**src/rtl/fip_sqrt_iter.sv**
```systemverilog
// fip_sqrt_iter: restoring fixed-point square root producing one root bit per cycle.
// Define FIP_SQRT_ROUND_EN to round the result to nearest instead of truncating.
module fip_sqrt_iter #(
  parameter int unsigned WIDTH    = 32,
  parameter int unsigned FRA_BITS = 16
) (
  input  logic             i_clk,
  input  logic             i_rst,
  input  logic             i_valid,
  output logic             o_ready,
  input  logic [WIDTH-1:0] i_rad,
  output logic             o_valid,
  input  logic             i_ready,
  output logic [WIDTH-1:0] o_root,
  output logic             o_neg
);

  localparam int unsigned NW = WIDTH + FRA_BITS;
  localparam int unsigned R  = NW / 2;
  localparam int unsigned RW = R + 2;
  localparam int unsigned CW = (R > 2) ? $clog2(R) : 1;

  if ((NW % 2) != 0) begin : g_bad_parity
    $error("fip_sqrt_iter: WIDTH+FRA_BITS must be even");
  end
  if (FRA_BITS >= WIDTH) begin : g_bad_fra
    $error("fip_sqrt_iter: FRA_BITS must be smaller than WIDTH");
  end
  if (WIDTH < 4) begin : g_bad_width
    $error("fip_sqrt_iter: WIDTH must be at least 4");
  end

  typedef enum logic [1:0] {
    IDLE = 2'd0,
    RUN  = 2'd1,
    DONE = 2'd2
  } state_t;

  state_t          state_q, state_d;
  logic [NW-1:0]   n_q, n_d;
  logic [RW-1:0]   r_q, r_d;
  logic [R-1:0]    q_q, q_d;
  logic [CW-1:0]   cnt_q, cnt_d;
  logic            ready_d, valid_d, neg_d;
  logic [WIDTH-1:0] root_d;

  logic [RW-1:0]   r_sh, trial, r_new;
  logic [R-1:0]    q_new;
  logic            ge;
  logic [WIDTH-1:0] res;

  // One restoring step: bring in the next two radicand bits and try to subtract.
  // r never exceeds 2q, so the two bits shifted out of r are always zero.
  always_comb begin
    r_sh  = RW'({r_q, n_q[NW-1 -: 2]});
    trial = {q_q, 2'b01};
    ge    = (r_sh >= trial);
    r_new = ge ? (r_sh - trial) : r_sh;
    q_new = {q_q[R-2:0], ge};
  end

`ifdef FIP_SQRT_ROUND_EN
  // Round to nearest: the true root exceeds q+0.5 exactly when remainder > q.
  logic [R:0] res_rnd;
  always_comb res_rnd = (R+1)'(q_new) + (R+1)'(r_new > RW'(q_new));
  assign res = WIDTH'(res_rnd);
`else
  assign res = WIDTH'(q_new);
`endif

  // Next-state and next-output logic.
  always_comb begin
    state_d = state_q;
    n_d     = n_q;
    r_d     = r_q;
    q_d     = q_q;
    cnt_d   = cnt_q;
    root_d  = o_root;
    neg_d   = o_neg;
    case (state_q)
      IDLE: begin
        if (i_valid && o_ready) begin
          n_d   = NW'(i_rad) << FRA_BITS;
          r_d   = '0;
          q_d   = '0;
          cnt_d = CW'(R - 1);
          if (i_rad[WIDTH-1]) begin
            state_d = DONE;
            neg_d   = 1'b1;
            root_d  = '0;
          end else begin
            state_d = RUN;
            neg_d   = 1'b0;
          end
        end
      end
      RUN: begin
        n_d   = n_q << 2;
        r_d   = r_new;
        q_d   = q_new;
        cnt_d = cnt_q - CW'(1);
        if (cnt_q == '0) begin
          state_d = DONE;
          root_d  = res;
        end
      end
      DONE: begin
        if (i_ready) state_d = IDLE;
      end
      default: state_d = IDLE;
    endcase
    ready_d = (state_d == IDLE);
    valid_d = (state_d == DONE);
  end

  // State, datapath and output registers.
  always_ff @(posedge i_clk or posedge i_rst) begin
    if (i_rst) begin
      state_q <= IDLE;
      n_q     <= '0;
      r_q     <= '0;
      q_q     <= '0;
      cnt_q   <= '0;
      o_ready <= 1'b1;
      o_valid <= 1'b0;
      o_root  <= '0;
      o_neg   <= 1'b0;
    end else begin
      state_q <= state_d;
      n_q     <= n_d;
      r_q     <= r_d;
      q_q     <= q_d;
      cnt_q   <= cnt_d;
      o_ready <= ready_d;
      o_valid <= valid_d;
      o_root  <= root_d;
      o_neg   <= neg_d;
    end
  end

endmodule

```
**config.mk**
```make
export PLATFORM = ihp-sg13g2
export DESIGN_NAME = fip_sqrt_iter
export DESIGN_NICKNAME = d
export VERILOG_FILES = /design/src/rtl/fip_sqrt_iter.sv
export SDC_FILE = /design/constraint.sdc
export NUM_CORES = 1
export LEC_CHECK = 0
export ABC_AREA = 1
export BUFFER_PORTS_ARGS = -buffer_cell sg13g2_buf_2
export CORE_MARGIN = 17
export CORE_UTILIZATION = 59
export DETAILED_ROUTE_END_ITERATION = 8
export PLACE_DENSITY_LB_ADDON = 0.12
export SLEW_MARGIN = 20
export SYNTH_ARGS = -nofsm -noshare
export SYNTH_HDL_FRONTEND = slang
export SYNTH_SLANG_ARGS = --single-unit
```
**constraint.sdc**
```tcl
create_clock -name i_clk -period 3.57 [get_ports i_clk]
set_input_delay 0.714 -clock i_clk [delete_from_list [all_inputs] [get_ports i_clk]]
set_output_delay 0.714 -clock i_clk [all_outputs]
set_load 0.05 [all_outputs]
```
==> flow_summary.yaml, run 1 <==
floorplanning:
  initial_utilization_pct: 60.16
  ios: 71
  die-area_sq_um: 29670
  core_sq_um: 18750
  die_y_microns: 172.3
  die_x_microns: 172.3
  taps: 0
  rows: 36
sta:
  setup_viol: 0
  clock_skew_ns: 0.005043
  fmax_ghz: 0.3582
  period_needed_ns: 2.792
  rsz0062_at_grt: "no"
  report.final.slew_viol_count: 0
  finalCritPeriodShare_pct: 78.20
  hold_violations: 0
  drv_fanout: 1
  worst_pin_slew_ns: 0.3359
  tns_ns: 0
  slew-limit-headroom_pct: 86.60
yosys:
  yosysSeqAreaShare_pct: 49.08
  synth_top_area_share_pct: 49.08
  synth_cells: 734
  ys_ff_latch: 113
  synth_top_area_cell: "dfrbpq_1"
  synth_warnings: 1
  ys_top_cells_by_area: "dfrbpq_1 (49%), o21ai_1 (6.9%), nand2_1 (6.9%), a21oi_1 (5.9%), nor2_1 (4.9%)"
  netlist_area_sq_um: 11280
  synth_cell_types: 28
  syn_area_per_cell_sq_um: 15.37
cells_and_area:
  syn2layout_area_growth_pct: 12.02
  finalNetCount: 910
  nFillCells: 962
  fin_cells: 887
  mostFrequentLayoutCell: "dfrbpq_1"
  fin_util_pct: 67.39
  antenna_cells: 0
  final_cell_mix: "dfrbpq_1 (113), nand2_1 (107), o21ai_1 (86), nor2_1 (76), a21oi_1 (73)"
  final_cell_area_sq_um: 12630
  layout-drive-gt1-share_pct: 20.97
detailed_routing:
  wl_metal2_microns: 9995
  drtIter0Drc: 276
  dr_wl_metal4_microns: 759
  vias_per_cell: 5.784
  firstDrtPassIters: 4
  ant_nets: 0
  wl_per_cell_microns: 21.17
  wirelength_microns: 18780
  wl_metal3_microns: 8022
  drc: 0
  vias: 5130
power_and_ir_drop:
  power_density_nw_per_um2: 493.2
  switching_share_pct: 35.37
  power.share.sequential_pct: 42.7
  leakagePower_nw: 450.0
  switchingPower_mw: 2.204
  p_int_mw: 4.026
  clockPowerShare_pct: 17.2
  peakVddDrop_mv: 9.343
  p_comb_share_pct: 40.1
placement:
  io_buffer_count: 62
  dp_hpwl_microns: 13940
  place_congestion: 0.5263
  dp.cells: 823
  dpl_cell_area_sq_um: 11700
cts:
  cts_setup_buffers: 0
  clock_sinks: 113
  cts.clk_slew.worst_paths_ns: 0.03
  cts_made_buffers: 49
  root_buffer: "buf_4"
  clkLatencyLatePin_ns: 0.43
  cts_resized: 0
  cts-hold-fix-buffers: 0
  cts_buffer_depth: 3
  cts_tree: "built"
  htree_levels: 5
setup_path:
  worst-r2r-cell-count: 32
  worst-setup-path-type: "reg -> reg"
  critPathCaptureType: "flip-flop"
  cp_slowest_cell: "buf_1"
  cp-start-kind: "flip-flop"
  slowest_delay_ns: 0.24
  r2r-end: "r_q[9]"
  cp.arrival_ns: 3.10
  cp_common_cell: "nand2_2"
  required_ns: 3.88
  reg2reg_from: "n_q[46]"
  crit_fanout: 8
  r2r_setup_slack_ns: 0.78
min_path:
  hold_path_end: "r_q[14]"
  hold_class: "reg -> reg"
  worst_hold_startpoint: "r_q[14]"
  hold_path_depth: 2
job:
  maxCapViolations: 0
run_status:
  violations: "fanout limit"
  outcome: "finished, violations left"
grt:
  overflow: 0
  grt_start_max_net_pins: 17
  grt_first_pass_wirelength_microns: 31240
  grt_pass1_vias: 5353
  grtUsageTotal_pct: 8.950
  antenna_found_initial: 0
==> cell usage after synthesis, drive strengths merged <==
cell type	instances
tielo	1
nand3	14
nand3b	2
buf	47
xnor2	15
nand2	141
and2	2
nor2b	6
a22oi	7
a21o	1
xor2	10
a21oi	91
nand2b	48
nor2	88
inv	61
nand4	1
dfrbpq	113
o21ai	86
==> power groups by stage <==
stage | logic, mW | registers (mW) | clock network, mW
finish | 2.50 | 2.66 | 1.07
global route | 2.78 | 2.70 | 1.16
CTS | 2.50 | 2.66 | 1.08
detailed placement | 2.48 | 2.68 | 0
global placement | 2.42 | 2.66 | 0
floorplan | 1.97 | 2.86 | 0
==> how the worst max path moves through the flow <==
stage	startpoint	depth (start not counted)	to	slack, ns
detailed placement	n_q[46]	32	r_q[11]	0.87
floorplan	i_rst	1	cnt_q[0]	0.71
finish	n_q[46]	32	r_q[9]	0.78
global placement	n_q[46]	32	r_q[11]	0.96
global route	n_q[46]	32	r_q[9]	0.52
CTS	n_q[46]	32	r_q[9]	0.80
==> metrics by stage <==
| step | worst slack, ns | hold WS [ns] | power, mW |
|---|---|---|---|
| after floorplan | 0.7095 | 0.2714 | 4.826 |
| after global placement | 0.9571 | 0.2823 | 5.079 |
| after detailed placement | 0.8708 | 0.2838 | 5.151 |
| after CTS | 0.8034 | 0.2964 | 6.249 |
| after global routing | 0.5220 | 0.3175 | 6.635 |
| final | 0.7783 | 0.2968 | 6.231 |
==> metal layers <==
| metal | GRT usage, % | vias up | share of wire (%) |
|---|---|---|---|
| Metal1 | - | 2720 | - |
| Metal2 | 22.72 | 2276 | 53 |
| Metal3 | 13.73 | 132 | 43 |
| Metal4 | 0.4004 | 2 | 4.0 |
| Metal5 | 0 | - | 0.016 |
==> state kept, by name (all words and copies together), names as in the netlist <==
name     flops
n_q         32
o_root      24
q_q         24
r_q         24
cnt_q        5
o_neg        1
o_ready      1
o_valid      1
state_q      1
==> cell families (layout without fill, tap and decap cells) <==
logic type             after synthesis  count (layout)  share of synthesized area (%)
flip-flops                         113             113                          49.08
AND/OR/NAND/NOR                    302             302                          22.22
XOR/XNOR                            25              25                          3.218
other                                1               8                        0.06435
AO/OA/AOI/OAI                      185             185                          15.89
buffers and inverters              108             254                          9.524
==> area by class of cell <==
| cell class | count | area (sq um) | area share, % |
|---|---|---|---|
| multi-input combinational | 512 | 4661 | 36.89 |
| inverter | 61 | 391.9 | 3.102 |
| clock inverter | 15 | 81.65 | 0.6463 |
| timing repair buffer | 129 | 1049 | 8.301 |
| sequential | 113 | 5536 | 43.82 |
| tie | 8 | 58.06 | 0.4596 |
| clock buffer | 49 | 856.4 | 6.779 |
==> critical path, delay by kind of cell, from the launching register on <==
family / cells / cell delay [ns]
flops: 1 / 0.23
buf+inv: 3 / 0.56
compound gates: 3 / 0.33
simple gates: 26 / 1.57
No activity file was read; power rests on OpenSTA's default activity.
==> run 2, diff against run 1 <==
--- a/config.mk
+++ b/config.mk
@@ -5,10 +5,10 @@
 export SDC_FILE = /design/constraint.sdc
 export NUM_CORES = 1
 export LEC_CHECK = 0
-export ABC_AREA = 1
+export ABC_AREA = 0
 export BUFFER_PORTS_ARGS = -buffer_cell sg13g2_buf_2
 export CORE_MARGIN = 17
-export CORE_UTILIZATION = 59
+export CORE_UTILIZATION = 53
 export DETAILED_ROUTE_END_ITERATION = 8
 export PLACE_DENSITY_LB_ADDON = 0.12
 export SLEW_MARGIN = 20
==> constraint.sdc (replaced) <==
create_clock -name i_clk -period 2.5 [get_ports i_clk]
set_input_delay 0.5 -clock i_clk [delete_from_list [all_inputs] [get_ports i_clk]]
set_output_delay 0.5 -clock i_clk [all_outputs]
set_load 0.05 [all_outputs]
==> flow_summary.yaml, run 2 <==
power_and_ir_drop:
  switchingPower_mw: 2.947
  leakagePower_nw: 563.2
  switching_share_pct: 31.02
  power.share.sequential_pct: 39.6
  peakVddDrop_mv: 7.890
  p_comb_share_pct: 32.7
  clockPowerShare_pct: 27.7
  p_int_mw: 6.555
  power_density_nw_per_um2: 705.4
sta:
  tns_ns: 0
  finalCritPeriodShare_pct: 87.07
  report.final.slew_viol_count: 0
  setup_viol: 0
  hold_violations: 0
  worst_pin_slew_ns: 0.3948
  clock_skew_ns: 0.004771
  rsz0062_at_grt: "no"
  drv_fanout: 1
  period_needed_ns: 2.177
  fmax_ghz: 0.4594
  slew-limit-headroom_pct: 84.25
yosys:
  yosys-top-cells-count: "dfrbpq_1 (113), nand2_1 (112), o21ai_1 (108), a21oi_1 (49), buf_1 (47)"
  yosysSeqAreaShare_pct: 48.08
  post-synth-top-count-cell: "dfrbpq_1"
  synth_top_area_share_pct: 48.08
  netlist_area_sq_um: 11520
  ys_ff_latch: 113
  synth_warnings: 1
  synth_cells: 756
  syn_area_per_cell_sq_um: 15.23
  ys_top_cells_by_area: "dfrbpq_1 (48%), o21ai_1 (8.5%), nand2_1 (7.1%), xnor2_1 (4.4%), a21oi_1 (3.9%)"
  synth_top_area_cell: "dfrbpq_1"
  synth_ff_type: "dfrbpq_1"
  synth_cell_types: 35
setup_path:
  path_cells: "nor2b_1, a221oi_1, o21ai_1, a21o_1, a21oi_2, nand3_1, nand4_1, a21oi_2, buf_1, nor4_1, o21ai_1, nand4_1"
  slowest_delay_ns: 0.29
  worst-setup-path-type: "reg -> reg"
  crit_family: "compound AO/OA/AOI/OAI gates"
  critPathCaptureType: "flip-flop"
  required_ns: 2.73
  cp-start-kind: "flip-flop"
  cp.arrival_ns: 2.40
  crit_buf_inv: 1
  crit_fanout: 8
  startpoint: "q_q[0]"
  reg2reg_from: "q_q[0]"
  cp_slowest_cell: "o21ai_1"
job:
  maxCapViolations: 0
floorplanning:
  ios: 71
  die_x_microns: 181.4
  initial_utilization_pct: 54.58
  die-area_sq_um: 32910
  taps: 0
  rows: 38
  core_sq_um: 21100
  die_y_microns: 181.4
cells_and_area:
  finalNetCount: 909
  final_cell_mix: "dfrbpq_1 (113), nand2_1 (112), o21ai_1 (108), buf_1 (68), buf_2 (65)"
  layout-drive-gt1-share_pct: 14.11
  nFillCells: 1093
  syn2layout_area_growth_pct: 16.97
  largest_register: "n_q"
  antenna_cells: 0
  largest_reg_flops: 32
  final_cell_area_sq_um: 13470
  regArea_sq_um: 5536
  multi_input_area_sq_um: 4941
  mostFrequentLayoutCell: "dfrbpq_1"
placement:
  dp_hpwl_microns: 14840
  place_congestion: 0.5118
  dpl_cell_area_sq_um: 11880
  io_buffer_count: 62
cts:
  cts_made_buffers: 49
  root_buffer: "buf_8"
  htree_levels: 5
  cts_setup_buffers: 0
  cts_resized: 0
  cts.clk_slew.worst_paths_ns: 0.02
  clkLatencyLatePin_ns: 0.36
  cts-hold-fix-buffers: 0
  cts_tree: "built"
  clock_sinks: 113
  cts_buffer_depth: 3
min_path:
  hold_class: "reg -> reg"
  worst_hold_startpoint: "o_root[11]"
detailed_routing:
  vias: 5274
  dr_wl_metal4_microns: 531
  wl_per_cell_microns: 22.62
  vias_per_cell: 5.953
  wl_metal3_microns: 9055
  wl_metal2_microns: 10450
  ant_nets: 0
  firstDrtPassIters: 4
  drtIter0Drc: 297
  wirelength_microns: 20040
  drc: 0
grt:
  grtUsageTotal_pct: 8.518
  antenna_found_initial: 0
  overflow: 0
  grt_first_pass_wirelength_microns: 33370
  grt_start_max_net_pins: 17
  grt_pass1_vias: 5447
run_status:
  outcome: "finished, violations left"
  violations: "fanout limit"
## run 2: final timing paths
| check | end | slack [ns] | cells after the start |
|---|---|---|---|
| worst max-delay path | r_q[10] | 0.32 | 12 |
| worst min-delay path | o_root[11] | 0.28 | 2 |
| worst max register to register | r_q[10] | 0.32 | 12 |
| worst min register to register | o_root[11] | 0.28 | 2 |
| max in group asynchronous | o_root[5] | 1.39 | 5 |
| min in group asynchronous | r_q[21] | 0.40 | 2 |
## run 2: logic make-up after synthesis
| group | synth area share [%] |
|---|---|
| other cells | 0.06303 |
| mux | 0.3151 |
| simple gates | 19.41 |
| compound gates | 17.37 |
| flops | 48.08 |
| buf+inv | 8.966 |
| xor+xnor | 5.799 |
## run 2: power by group through the flow
stage	sequential (mW)	clock, mW	combinational, mW
after floorplan	3.72	0	2.62
after global placement	3.76	0	3.01
after detailed placement	3.78	0	3.08
after CTS	3.77	2.67	3.10
after global routing	3.83	2.78	3.50
final	3.76	2.64	3.11
## run 2: cell type report
cell class / count / area share, %
clock inverters: 15 / 0.6061
inverters: 46 / 1.872
repair buffers: 134 / 8.149
tie cells: 8 / 0.4310
clock buffers: 49 / 11.17
multi-input cells: 521 / 36.68
flip-flops and latches: 113 / 41.10
## run 2: through the flow
step | total power, mW | util, % | setup WS [ns] | hold slack [ns] | cells
detailed placement | 6.856 | 56.33 | 0.3622 | 0.2749 | 822
global placement | 6.767 | 56.33 | 0.4837 | 0.2696 | 822
finish | 9.502 | 63.85 | 0.3233 | 0.2764 | 886
floorplan | 6.335 | - | 0.8020 | 0.2599 | 763
global route | 10.10 | 63.85 | 0.09016 | 0.2879 | 886
CTS | 9.538 | 63.85 | 0.3326 | 0.2810 | 886
## run 2: layer usage
| metal | track usage [%] | vias up | share of wire, % |
|---|---|---|---|
| Metal1 | - | 2823 | - |
| Metal2 | 21.29 | 2357 | 52 |
| Metal3 | 13.56 | 94 | 45 |
| Metal4 | 0.1363 | 0 | 2.6 |
| Metal5 | 0 | - | 0 |
## run 2: tightest hold or removal path, stage by stage (launching register included)
cell and delay (ns):
dfrbpq_1 0.17, nand2_1 0.03, o21ai_1 0.04
